## src/rtl/axi_lite_master.sv

```systemverilog
// axi_lite_master: single-outstanding AXI4-Lite master that turns a cmd/rsp handshake into AR/R or AW/W/B transactions.
// Define AXIL_MASTER_PARALLEL_AW_W_EN to issue AW and W together instead of AW followed by W.
module axi_lite_master #(
    parameter int unsigned ADDR_WIDTH = 12,
    parameter int unsigned DATA_WIDTH = 32
) (
    input  logic                  aclk,
    input  logic                  areset_n,
    input  logic                  cmd_valid,
    output logic                  cmd_ready,
    input  logic                  cmd_write,
    input  logic [ADDR_WIDTH-1:0] cmd_addr,
    input  logic [DATA_WIDTH-1:0] cmd_wdata,
    output logic                  rsp_valid,
    input  logic                  rsp_ready,
    output logic                  rsp_write,
    output logic [DATA_WIDTH-1:0] rsp_rdata,
    output logic [1:0]            rsp_resp,
    output logic [ADDR_WIDTH-1:0] araddr,
    output logic                  arvalid,
    input  logic                  arready,
    input  logic [DATA_WIDTH-1:0] rdata,
    input  logic [1:0]            rresp,
    input  logic                  rvalid,
    output logic                  rready,
    output logic [ADDR_WIDTH-1:0] awaddr,
    output logic                  awvalid,
    input  logic                  awready,
    output logic [DATA_WIDTH-1:0] wdata,
    output logic                  wvalid,
    input  logic                  wready,
    input  logic [1:0]            bresp,
    input  logic                  bvalid,
    output logic                  bready,
    output logic [15:0]           rd_count,
    output logic [15:0]           wr_count
);

    typedef enum logic [2:0] {
        S_IDLE, S_RADDR, S_RDATA, S_WADDR, S_WDATA, S_WRESP, S_RSP
    } state_e;

    state_e                state_q, state_d;
    logic [ADDR_WIDTH-1:0] addr_q, addr_d;
    logic [DATA_WIDTH-1:0] wdata_q, wdata_d;
    logic                  write_q, write_d;
    logic                  cmd_ready_q, cmd_ready_d;
    logic                  arvalid_q, arvalid_d;
    logic                  rready_q, rready_d;
    logic                  awvalid_q, awvalid_d;
    logic                  wvalid_q, wvalid_d;
    logic                  bready_q, bready_d;
    logic                  rsp_valid_q, rsp_valid_d;
    logic [DATA_WIDTH-1:0] rsp_rdata_q, rsp_rdata_d;
    logic [1:0]            rsp_resp_q, rsp_resp_d;
    logic [15:0]           rd_count_q, rd_count_d;
    logic [15:0]           wr_count_q, wr_count_d;
`ifdef AXIL_MASTER_PARALLEL_AW_W_EN
    logic                  aw_done_q, aw_done_d;
    logic                  w_done_q, w_done_d;
    logic                  aw_done_n, w_done_n;
`endif

    always_comb begin
        state_d     = state_q;
        addr_d      = addr_q;
        wdata_d     = wdata_q;
        write_d     = write_q;
        cmd_ready_d = cmd_ready_q;
        arvalid_d   = arvalid_q;
        rready_d    = rready_q;
        awvalid_d   = awvalid_q;
        wvalid_d    = wvalid_q;
        bready_d    = bready_q;
        rsp_valid_d = rsp_valid_q;
        rsp_rdata_d = rsp_rdata_q;
        rsp_resp_d  = rsp_resp_q;
        rd_count_d  = rd_count_q;
        wr_count_d  = wr_count_q;
`ifdef AXIL_MASTER_PARALLEL_AW_W_EN
        aw_done_d   = aw_done_q;
        w_done_d    = w_done_q;
        aw_done_n   = aw_done_q | (awvalid_q & awready);
        w_done_n    = w_done_q | (wvalid_q & wready);
`endif
        // Every valid/ready is set on entry to the state that owns it, so outputs stay registered.
        case (state_q)
            S_IDLE: begin
                if (cmd_valid && cmd_ready_q) begin
                    addr_d      = cmd_addr;
                    wdata_d     = cmd_wdata;
                    write_d     = cmd_write;
                    cmd_ready_d = 1'b0;
                    if (cmd_write) begin
                        state_d   = S_WADDR;
                        awvalid_d = 1'b1;
`ifdef AXIL_MASTER_PARALLEL_AW_W_EN
                        wvalid_d  = 1'b1;
                        aw_done_d = 1'b0;
                        w_done_d  = 1'b0;
`endif
                    end else begin
                        state_d   = S_RADDR;
                        arvalid_d = 1'b1;
                    end
                end
            end
            S_RADDR: begin
                if (arready) begin
                    arvalid_d = 1'b0;
                    rready_d  = 1'b1;
                    state_d   = S_RDATA;
                end
            end
            S_RDATA: begin
                if (rvalid) begin
                    rready_d    = 1'b0;
                    rsp_rdata_d = rdata;
                    rsp_resp_d  = rresp;
                    rd_count_d  = rd_count_q + 16'd1;
                    rsp_valid_d = 1'b1;
                    state_d     = S_RSP;
                end
            end
`ifdef AXIL_MASTER_PARALLEL_AW_W_EN
            S_WADDR: begin
                if (awvalid_q && awready) awvalid_d = 1'b0;
                if (wvalid_q && wready)   wvalid_d  = 1'b0;
                aw_done_d = aw_done_n;
                w_done_d  = w_done_n;
                if (aw_done_n && w_done_n) begin
                    aw_done_d = 1'b0;
                    w_done_d  = 1'b0;
                    bready_d  = 1'b1;
                    state_d   = S_WRESP;
                end
            end
`else
            S_WADDR: begin
                if (awready) begin
                    awvalid_d = 1'b0;
                    wvalid_d  = 1'b1;
                    state_d   = S_WDATA;
                end
            end
`endif
            S_WDATA: begin
                if (wready) begin
                    wvalid_d = 1'b0;
                    bready_d = 1'b1;
                    state_d  = S_WRESP;
                end
            end
            S_WRESP: begin
                if (bvalid) begin
                    bready_d    = 1'b0;
                    rsp_rdata_d = '0;
                    rsp_resp_d  = bresp;
                    wr_count_d  = wr_count_q + 16'd1;
                    rsp_valid_d = 1'b1;
                    state_d     = S_RSP;
                end
            end
            S_RSP: begin
                if (rsp_ready) begin
                    rsp_valid_d = 1'b0;
                    cmd_ready_d = 1'b1;
                    state_d     = S_IDLE;
                end
            end
            default: begin
                state_d     = S_IDLE;
                cmd_ready_d = 1'b0;
                arvalid_d   = 1'b0;
                rready_d    = 1'b0;
                awvalid_d   = 1'b0;
                wvalid_d    = 1'b0;
                bready_d    = 1'b0;
                rsp_valid_d = 1'b0;
            end
        endcase
        // cmd_ready is low during reset and rises on the first clock in IDLE.
        if (state_d == S_IDLE) cmd_ready_d = 1'b1;
    end

    always_ff @(posedge aclk or negedge areset_n) begin
        if (!areset_n) begin
            state_q     <= S_IDLE;
            addr_q      <= '0;
            wdata_q     <= '0;
            write_q     <= 1'b0;
            cmd_ready_q <= 1'b0;
            arvalid_q   <= 1'b0;
            rready_q    <= 1'b0;
            awvalid_q   <= 1'b0;
            wvalid_q    <= 1'b0;
            bready_q    <= 1'b0;
            rsp_valid_q <= 1'b0;
            rsp_rdata_q <= '0;
            rsp_resp_q  <= '0;
            rd_count_q  <= '0;
            wr_count_q  <= '0;
`ifdef AXIL_MASTER_PARALLEL_AW_W_EN
            aw_done_q   <= 1'b0;
            w_done_q    <= 1'b0;
`endif
        end else begin
            state_q     <= state_d;
            addr_q      <= addr_d;
            wdata_q     <= wdata_d;
            write_q     <= write_d;
            cmd_ready_q <= cmd_ready_d;
            arvalid_q   <= arvalid_d;
            rready_q    <= rready_d;
            awvalid_q   <= awvalid_d;
            wvalid_q    <= wvalid_d;
            bready_q    <= bready_d;
            rsp_valid_q <= rsp_valid_d;
            rsp_rdata_q <= rsp_rdata_d;
            rsp_resp_q  <= rsp_resp_d;
            rd_count_q  <= rd_count_d;
            wr_count_q  <= wr_count_d;
`ifdef AXIL_MASTER_PARALLEL_AW_W_EN
            aw_done_q   <= aw_done_d;
            w_done_q    <= w_done_d;
`endif
        end
    end

    assign cmd_ready = cmd_ready_q;
    assign rsp_valid = rsp_valid_q;
    assign rsp_write = write_q;
    assign rsp_rdata = rsp_rdata_q;
    assign rsp_resp  = rsp_resp_q;
    assign araddr    = addr_q;
    assign arvalid   = arvalid_q;
    assign rready    = rready_q;
    assign awaddr    = addr_q;
    assign awvalid   = awvalid_q;
    assign wdata     = wdata_q;
    assign wvalid    = wvalid_q;
    assign bready    = bready_q;
    assign rd_count  = rd_count_q;
    assign wr_count  = wr_count_q;

endmodule

```

## config.mk

```make
export PLATFORM = ihp-sg13g2
export DESIGN_NAME = axi_lite_master
export DESIGN_NICKNAME = d
export VERILOG_FILES = /design/src/rtl/axi_lite_master.sv
export SDC_FILE = /design/constraint.sdc
export NUM_CORES = 1
export LEC_CHECK = 0
export ABC_AREA = 0
export BUFFER_PORTS_ARGS = -buffer_cell sg13g2_buf_2
export CAP_MARGIN = 20
export CORE_UTILIZATION = 45
export DETAILED_ROUTE_END_ITERATION = 10
export PLACE_DENSITY_LB_ADDON = 0.15
export SYNTH_ARGS = -nofsm -noshare
export SYNTH_HDL_FRONTEND = slang
export SYNTH_SLANG_ARGS = --single-unit
```

## constraint.sdc

```tcl
create_clock -name aclk -period 1.1 [get_ports aclk]
set_clock_uncertainty 0.15 [all_clocks]
set_input_delay 0.055 -clock aclk [delete_from_list [all_inputs] [get_ports aclk]]
set_output_delay 0.055 -clock aclk [all_outputs]
set_load 0.005 [all_outputs]
```

==> results.json, run 1 <==
{
  "globalplace.congestion": 0.5717,
  "hold_viol_final": 0,
  "violations": "fanout limit, setup timing",
  "vias_per_cell": 5.373,
  "path_class": "reg2reg",
  "critPathSlowestCell": "nor4_2",
  "mappedNetlistNets": 537,
  "synth_cell_types": 29,
  "grt_pass1_wl_mm": 36.93,
  "clkLatencyLatePin_ns": 0.36,
  "final_cell_area_um2": 15880,
  "overflow": 0,
  "peakVddDrop_v": 0.01343,
  "cts_buffers": 49,
  "clock_path_buffers": 3,
  "n_fill_cell": 714,
  "layout.nets": 980,
  "vias": 4809,
  "die_h_um": 179.7,
  "critPathLaunchType": "register",
  "grt_max_degree": 17,
  "crit_arrival_ns": 1.30,
  "synth_simple_gate_area_share_pct": 16.01,
  "area_delta_synth_final_pct": 68.63,
  "tap_cells": 0,
  "netSwitchingFraction_pct": 21.87,
  "placed_area_um2": 12080,
  "switchingPower_mw": 4.357,
  "p_leak_nw": 457.0,
  "floorplan.die_area_um2": 32280,
  "antenna_found_initial": 0,
  "synth_top_cell_by_area": "dfrbpq_1",
  "io_buffers": 219,
  "synth-seq-area-share_pct": 62.95,
  "crit_required_ns": 1.18,
  "dp_hpwl_mm": 17.10,
  "final_cell_count_no_fill": 895,
  "max_slew_margin_pct": 90.21,
  "synth_comb_area_leader": "simple AND/OR/NAND/NOR gates",
  "antenna_cells": 0,
  "finalWorstSetupSlack_ns": -0.1165,
  "max_cap_viol_count": 0,
  "fin_crit_sh_pct": 110.6,
  "ys_ff_latch": 121,
  "status": "finished with violations",
  "initial_core_util_pct": 46.76,
  "synth.avg_cell_area_um2": 21.07,
  "clk_pin_slew_ns": 0.02,
  "cts_max_level": 5,
  "metal2_length_mm": 14.19,
  "period_needed_ns": 1.217,
  "r2r_start": "state_q[1]",
  "grt_pass1_vias": 5120,
  "detail_route.iter0.violations": 278,
  "combPwrFrac_pct": 25.3,
  "drc": 0,
  "cp-startpoint": "state_q[1]",
  "p_int_mw": 15.56,
  "hp-class": "in2reg",
  "dr.pass1.iters": 4,
  "path_cells": "buf_2 > nor4_2 > buf_8 > buf_16 > buf_16 > mux2_1",
  "post_drt_wl_per_cell_um": 27.99,
  "cpMostUsedCell": "buf_16",
  "cts_sinks": 121,
  "die_x_um": 179.7,
  "final_antenna_net_count": 0,
  "power_mw": 19.92,
  "synth_xor_area_share_pct": 4.933,
  "crit_path_end_kind": "register",
  "cts_tree": "done",
  "drt-total-wl_mm": 25.05,
  "core_area_um2": 20140,
  "synthMuxAreaShare_pct": 9.441,
  "p_per_area_nw_per_um2": 1255,
  "fp-row-count": 37,
  "grt_setup_unrepaired": "yes",
  "synth_top_area_share_pct": 62.95,
  "max_stage_delay_ns": 0.20,
  "synth_commonest_cells": "dfrbpq_1, nand2_1, mux2_1, nand3_1",
  "synth_cells": 447,
  "clkPwrFrac_pct": 30.1,
  "drive_gt1_share_pct": 39.44,
  "setup_viol": 102,
  "fmax_mhz": 822.0,
  "syn-cell-area_um2": 9417,
  "ioPinCount": 220,
  "slew_viol_final": 0,
  "min-delay-start": "cmd_valid",
  "worstMarginPinSlew_ns": 0.2455,
  "track_usage_pct": 10.13,
  "cts_root_buffer": "buf_8",
  "cp_max_fo": 8,
  "wl_metal4_um": 376,
  "dp_cells": 725,
  "synth_area_leaders": "dfrbpq_1, mux2_1, nand2_1",
  "synth_ff_type": "dfrbpq_1",
  "ys_warn_count": 1,
  "synth_compound_area_share_pct": 2.908,
  "wl_metal3_mm": 10.49,
  "drv_fanout": 1,
  "yosysMostFrequentCell": "dfrbpq_1",
  "finalSetupTns_ns": -5.139,
  "pwr-share-seq_pct": 44.6
}
through the flow:
step | setup WS [ns] | utilization, % | hold slack (ns)
detailed placement | -0.1308 | 60.00 | 0.07640
floorplan | -0.08099 | - | 0.002008
global route | -0.1891 | 78.85 | 0.01698
global placement | -0.08470 | 60.00 | 0.07299
finish | -0.1165 | 78.85 | 0.02644
CTS | -0.08644 | 77.48 | 0.007928
flip-flops by register name (all words and copies together), names as in the netlist:
name and flops:
araddr 12, arvalid 1, awvalid 1, bready 1, cmd_ready 1, rd_count 16
rready 1, rsp_rdata 32, rsp_resp 2, rsp_valid 1, rsp_write 1, state_q 3
wdata 32, wr_count 16, wvalid 1
power by group through the flow:
stage                     Combinational (mW)  Clock, mW  Sequential [mW]
after global placement                  4.00          0             8.85
after floorplan                         1.84          0             8.82
after global routing                    5.45       6.27             9.02
after CTS                               4.74       6.02             8.86
after detailed placement                4.08          0             8.87
final                                   5.05       5.99             8.89
routing by layer:
| metal | vias to the layer above | part of all wire (%) | global-route usage, % |
|---|---|---|---|
| Metal3 | 68 | 42 | 15.19 |
| Metal5 | - | 0 | 0 |
| Metal1 | 2511 | - | - |
| Metal4 | 0 | 1.5 | 0 |
| Metal2 | 2230 | 57 | 26.51 |
path summary, 6_finish.rpt:
| kind | slack [ns] | cells after the start | end |
|---|---|---|---|
| worst min register to register | 0.13 | 1 | rd_count[15] |
| min in group asynchronous | 0.26 | 3 | rsp_rdata[23] |
| worst max register to register | -0.12 | 6 | wdata[3] |
| max in group asynchronous | 0.16 | 4 | wdata[16] |
| worst max-delay path | -0.12 | 6 | wdata[3] |
| worst min-delay path | 0.03 | 6 | wdata[23] |
what timing repair did:
action,4_1_cts,5_1_grt
setup buffers,21,10
pin swaps,33,13
resized for setup,62,29
hold buffers,88,0
endpoints found under the setup margin,111,119
endpoints found under the hold margin,132,0
cells by family (layout without fill, tap and decap cells):
group | count (synthesis) | after routing
simple gates | 174 | 174
mux | 49 | 49
compound gates | 28 | 28
buf+inv | 43 | 491
xor+xnor | 32 | 32
flops | 121 | 121
layout make-up:
type	count	area [um2]	share of cell area, %
Clock buffer	49	1504	9.472
Clock inverter	7	38.10	0.2399
Inverter	8	43.55	0.2742
Multi-Input combinational cell	283	3241	20.41
Sequential cell	121	5933	37.36
Timing Repair Buffer	427	5120	32.24
worst max-delay path: cells and delay by family (launching register included):
family / cells / cell delay, ns
AND/OR/NAND/NOR: 1 / 0.20
multiplexers: 1 / 0.16
buffers and inverters: 4 / 0.39
flip-flops: 1 / 0.19
cells in the final DEF (no fill, tap or decap):
cell type	Yosys	final
nor3_1	7	3
and3_1	3	3
a22oi_1	4	4
nand4_1	8	8
nand2_1	78	65
nand3b_1	4	4
and2_1	8	8
inv_1	8	15
nor2b_1	6	5
buf_16	0	24
nand2_2	0	13
buf_4	2	4
or2_1	1	1
dfrbpq_2	0	3
or4_1	1	1
a221oi_1	1	1
xnor2_1	26	26
dfrbpq_1	121	118
nor2_2	1	2
mux2_1	49	49
nor4_2	1	3
nor2b_2	0	1
and4_1	4	4
xor2_1	6	6
nand3_1	42	42
buf_2	5	238
o21ai_1	12	12
dlygate4sd3_1	0	88
a21o_1	2	2
buf_1	26	61
nor3_2	0	4
nor2_1	8	7
a21oi_1	9	9
buf_8	2	61
Note: power is estimated with default switching activity, not from simulation.
==> run 2, diff against run 1 <==
--- a/config.mk
+++ b/config.mk
@@ -8,7 +8,9 @@
 export ABC_AREA = 0
 export BUFFER_PORTS_ARGS = -buffer_cell sg13g2_buf_2
 export CAP_MARGIN = 20
-export CORE_UTILIZATION = 45
+export CELL_PAD_IN_SITES_DETAIL_PLACEMENT = 2
+export CELL_PAD_IN_SITES_GLOBAL_PLACEMENT = 2
+export CORE_UTILIZATION = 30
 export DETAILED_ROUTE_END_ITERATION = 10
 export PLACE_DENSITY_LB_ADDON = 0.15
 export SYNTH_ARGS = -nofsm -noshare
==> results.json, run 2 (same netlist as run 1, synthesis figures left out) <==
{
  "detail_route.iter0.violations": 154,
  "switchingPower_mw": 4.913,
  "clkLatencyLatePin_ns": 0.36,
  "path_class": "reg2reg",
  "drt-total-wl_mm": 30.98,
  "grt_setup_unrepaired": "yes",
  "peakVddDrop_v": 0.01326,
  "hp-class": "in2reg",
  "floorplan.die_area_um2": 45020,
  "dr.pass1.iters": 4,
  "overflow": 0,
  "initial_core_util_pct": 30.66,
  "p_leak_nw": 1028,
  "track_usage_pct": 8.821,
  "setup_viol": 107,
  "clock_path_buffers": 3,
  "grt_max_degree": 17,
  "netSwitchingFraction_pct": 22.97,
  "cts_sinks": 121,
  "critPathLaunchType": "register",
  "power_mw": 21.39,
  "antenna_found_initial": 0,
  "worstMarginPinSlew_ns": 0.2308,
  "clk_pin_slew_ns": 0.02,
  "fmax_mhz": 781.3,
  "globalplace.congestion": 0.5570,
  "max_slew_margin_pct": 90.80,
  "io_buffers": 219,
  "fp-row-count": 46,
  "slew_viol_final": 0,
  "cp_max_fo": 5,
  "post_drt_wl_per_cell_um": 33.13,
  "cts_buffers": 49,
  "vias": 4963,
  "cts_tree": "done",
  "die_x_um": 212.2,
  "drv_fanout": 1,
  "layout_common_cells": "buf_2, dfrbpq_1, dlygate4sd3_1",
  "drc": 0,
  "cts_max_level": 5,
  "period_needed_ns": 1.280,
  "p_int_mw": 16.47,
  "min-delay-start": "cmd_valid",
  "status": "finished with violations",
  "grt_pass1_wl_mm": 44.47,
  "n_fill_cell": 1749,
  "violations": "hold timing, fanout limit, setup timing",
  "r2r_slack_ns": -0.18,
  "grt_pass1_vias": 5671,
  "hold_viol_final": 1,
  "crit_arrival_ns": 1.37,
  "final_common_cell": "buf_2",
  "antenna_cells": 0,
  "fin_crit_sh_pct": 116.4,
  "ioPinCount": 220,
  "drive_gt1_share_pct": 45.24,
  "r2r_cells": 5,
  "final_antenna_net_count": 0,
  "rr_endpoint": "rd_count[13]",
  "tap_cells": 0,
  "dp_hpwl_mm": 20.38,
  "core_area_um2": 30710,
  "whs_endpoint": "arvalid",
  "die_h_um": 212.2,
  "finalWorstSetupSlack_ns": -0.1800,
  "post-place-ws_ns": -0.2289,
  "finalSetupTns_ns": -9.703,
  "area_delta_synth_final_pct": 81.27,
  "combPwrFrac_pct": 29.6,
  "layout.nets": 1020,
  "crit_required_ns": 1.19,
  "min_delay_path_depth": 7,
  "max_cap_viol_count": 0,
  "crit_path_end_kind": "register",
  "r2r_start": "rd_count[3]",
  "timing.hold.ws_ns": -0.01703,
  "p_per_area_nw_per_um2": 1253,
  "clkPwrFrac_pct": 28.4,
  "vias_per_cell": 5.308,
  "pwr-share-seq_pct": 42.0,
  "cts_root_buffer": "buf_8"
}
==> run 2: area by class of cell <==
cell class / instances / area [um2] / share of cell area (%)
Clock buffer: 49 / 1504 / 8.812
Clock inverter: 7 / 38.10 / 0.2232
Inverter: 8 / 45.36 / 0.2657
Multi-Input combinational cell: 283 / 3380 / 19.80
Sequential cell: 121 / 5942 / 34.81
Timing Repair Buffer: 467 / 6160 / 36.09
==> run 2: how the worst max path moves through the flow <==
stage / from / end / slack (ns) / depth (start not counted)
CTS: rd_count[3] / rd_count[13] / -0.13 / 5
global placement: state_q[0] / wdata[24] / -0.11 / 5
finish: rd_count[3] / rd_count[13] / -0.18 / 5
detailed placement: state_q[0] / wdata[22] / -0.23 / 5
global route: rd_count[3] / rd_count[8] / -0.24 / 5
floorplan: state_q[0] / araddr[0] / -0.08 / 5
==> run 2: worst max-delay path, stage by stage, from the launching register on <==
cell	delay, ns
dfrbpq_2	0.19
nand4_1	0.23
nor3_2	0.17
buf_2	0.13
nand4_1	0.16
xnor2_1	0.13
==> run 2: per-stage QoR <==
step	util, %	area [um2]	instances	hold WS, ns
floorplan	-	9462	447	0.002008
global placement	39.90	12260	752	0.07358
detailed placement	39.93	12260	753	0.07626
CTS	52.53	16140	924	0.0002928
global route	55.58	17070	935	0.04706
finish	55.58	17070	935	-0.01703
==> run 2: power by group through the flow <==
stage	combinational, mW	sequential, mW	clock (mW)
6_report	6.34	8.98	6.07
4_1_cts	5.29	8.91	6.13
3_3_place_gp	4.18	8.83	0
5_1_grt	6.79	9.12	6.37
2_1_floorplan	1.84	8.82	0
3_5_place_dp	4.30	8.90	0
==> run 2: timing repair <==
action / 4_1_cts / 5_1_grt
resized for setup: 85 / 108
pin swaps: 82 / 51
hold buffers: 89 / 1
hold endpoints to repair: 104 / 1
gates cloned: 0 / 0
endpoints found under the setup margin: 117 / 129
setup buffers: 30 / 22
==> run 2: per-layer routing <==
layer	global-route usage [%]	routed length (um)	share of wire, %	vias to the layer above
Metal1	-	-	-	2593
Metal2	23.61	18470	60	2352
Metal3	12.84	12310	40	18
Metal4	0	194	0.63	0
Metal5	0	0	0	-
==> run 3, diff against run 2 <==
--- a/config.mk
+++ b/config.mk
@@ -12,7 +12,8 @@
 export CELL_PAD_IN_SITES_GLOBAL_PLACEMENT = 2
 export CORE_UTILIZATION = 30
 export DETAILED_ROUTE_END_ITERATION = 10
-export PLACE_DENSITY_LB_ADDON = 0.15
+export PLACE_DENSITY_LB_ADDON = 0.3
+export SKIP_LAST_GASP = 1
 export SYNTH_ARGS = -nofsm -noshare
 export SYNTH_HDL_FRONTEND = slang
 export SYNTH_SLANG_ARGS = --single-unit
==> results.json, run 3 (same netlist as run 1, synthesis figures left out) <==
{
  "cp-startpoint": "state_q[2]",
  "clock_path_buffers": 3,
  "fin_crit_sh_pct": 119.2,
  "drv_fanout": 1,
  "crit_required_ns": 1.19,
  "violations": "hold timing, fanout limit, setup timing",
  "fp-row-count": 46,
  "track_usage_pct": 8.717,
  "hp-class": "in2reg",
  "cts_max_level": 5,
  "crit_arrival_ns": 1.40,
  "cts_sinks": 121,
  "endpoint": "wr_count[8]",
  "area_delta_synth_final_pct": 68.30,
  "status": "finished with violations",
  "grt_pass1_vias": 5500,
  "dr.pass1.iters": 4,
  "detail_route.iter0.violations": 207,
  "p_leak_nw": 1084,
  "final_cell_area_um2": 15850,
  "path_class": "reg2reg",
  "crit_path_end_kind": "register",
  "max_slew_margin_pct": 89.11,
  "drt-total-wl_mm": 29.76,
  "die_h_um": 212.2,
  "min_delay_path_depth": 6,
  "dp_hpwl_mm": 20.73,
  "r2r_cells": 7,
  "die_x_um": 212.2,
  "core_area_um2": 30710,
  "hold_viol_final": 2,
  "post_drt_wl_per_cell_um": 33.29,
  "slew_viol_final": 0,
  "clkLatencyLatePin_ns": 0.37,
  "ioPinCount": 220,
  "vias": 4797,
  "r2r_slack_ns": -0.21,
  "layout_common_cells": "buf_2, dfrbpq_1, dlygate4sd3_1",
  "tap_cells": 0,
  "vias_per_cell": 5.366,
  "grt_setup_unrepaired": "yes",
  "io_buffers": 219,
  "final_antenna_net_count": 0,
  "drive_gt1_share_pct": 39.15,
  "placed_area_um2": 12330,
  "final_common_cell": "buf_2",
  "antenna_cells": 0,
  "p_per_area_nw_per_um2": 1260,
  "fin_util_pct": 51.60,
  "r2r_start": "state_q[2]",
  "finalSetupTns_ns": -12.64,
  "period_needed_ns": 1.311,
  "worstMarginPinSlew_ns": 0.2730,
  "clk_pin_slew_ns": 0.02,
  "rr_endpoint": "wr_count[8]",
  "max_cap_viol_count": 0,
  "peakVddDrop_v": 0.01163,
  "cts_tree": "done",
  "grt_max_degree": 17,
  "cts_buffers": 49,
  "drc": 0,
  "layout.nets": 979,
  "cts_root_buffer": "buf_8",
  "cp_max_fo": 7,
  "initial_core_util_pct": 30.66,
  "globalplace.congestion": 0.5524,
  "grt_pass1_wl_mm": 44.07,
  "fmax_mhz": 762.9,
  "critPathLaunchType": "register",
  "finalWorstSetupSlack_ns": -0.2109,
  "antenna_found_initial": 0,
  "timing.hold.ws_ns": -0.04440,
  "overflow": 0,
  "floorplan.die_area_um2": 45020,
  "setup_viol": 114
}
==> run 3: changes by cell type in the layout (fill, tap and decap cells not counted), sizes merged <==
cell and change:
buf -39, dlygate4sd3 -2
==> run 3: worst min-delay path by stage <==
stage	start	to	slack [ns]
floorplan	areset_n	araddr[0]	0.002
global placement	rdata[26]	rsp_rdata[26]	0.07
detailed placement	rdata[26]	rsp_rdata[26]	0.08
CTS	rvalid	rd_count[4]	-0.11
global route	cmd_valid	arvalid	-0.03
finish	cmd_valid	arvalid	-0.04
==> run 3: critical path, cell delays in order, from the launching register on <==
cell and delay [ns]:
dfrbpq_2 0.19, buf_2 0.08, nand3b_1 0.12, buf_8 0.11
nor4_2 0.17, buf_8 0.13, nand4_1 0.12, xnor2_1 0.13
==> run 3: final cells by class <==
cell class | count | area, um2
inverter | 8 | 43.55
clock buffer | 49 | 1504
clock inverter | 7 | 38.10
timing repair buffer | 426 | 5117
multi-input combinational | 283 | 3215
fill | 1775 | 14870
sequential | 121 | 5931
==> run 3: per-stage QoR <==
step,instances,setup WS (ns),hold slack [ns],total power [mW]
2_1_floorplan,447,-0.08099,0.002008,10.66
3_5_place_dp,737,-0.2472,0.07775,13.23
6_report,894,-0.2109,-0.04440,19.97
4_1_cts,889,-0.1778,-0.1067,19.89
5_1_grt,894,-0.2725,-0.02934,20.83
3_3_place_gp,737,-0.1078,0.07306,13.02
==> run 3: per-layer routing <==
metal	vias to the layer above	global-route usage [%]	routed length (um)
Metal1	2509	-	-
Metal2	2263	24.12	18290
Metal5	-	0	0
Metal3	25	12.08	11330
Metal4	0	0	139
==> run 3: power breakdown <==
group / switching (mW) / total, mW / internal (mW)
clock: 1.76 / 6.08 / 4.32
combinational: 2.16 / 5.00 / 2.84
sequential: 0.639 / 8.89 / 8.25
==> run 3: what timing repair did <==
action                                  in CTS  in global routing
resized for setup                           47                 18
pin swaps                                   55                 12
setup buffers                               11                  8
hold buffers                                87                  1
endpoints found under the setup margin     118                121
hold endpoints to repair                   132                  5
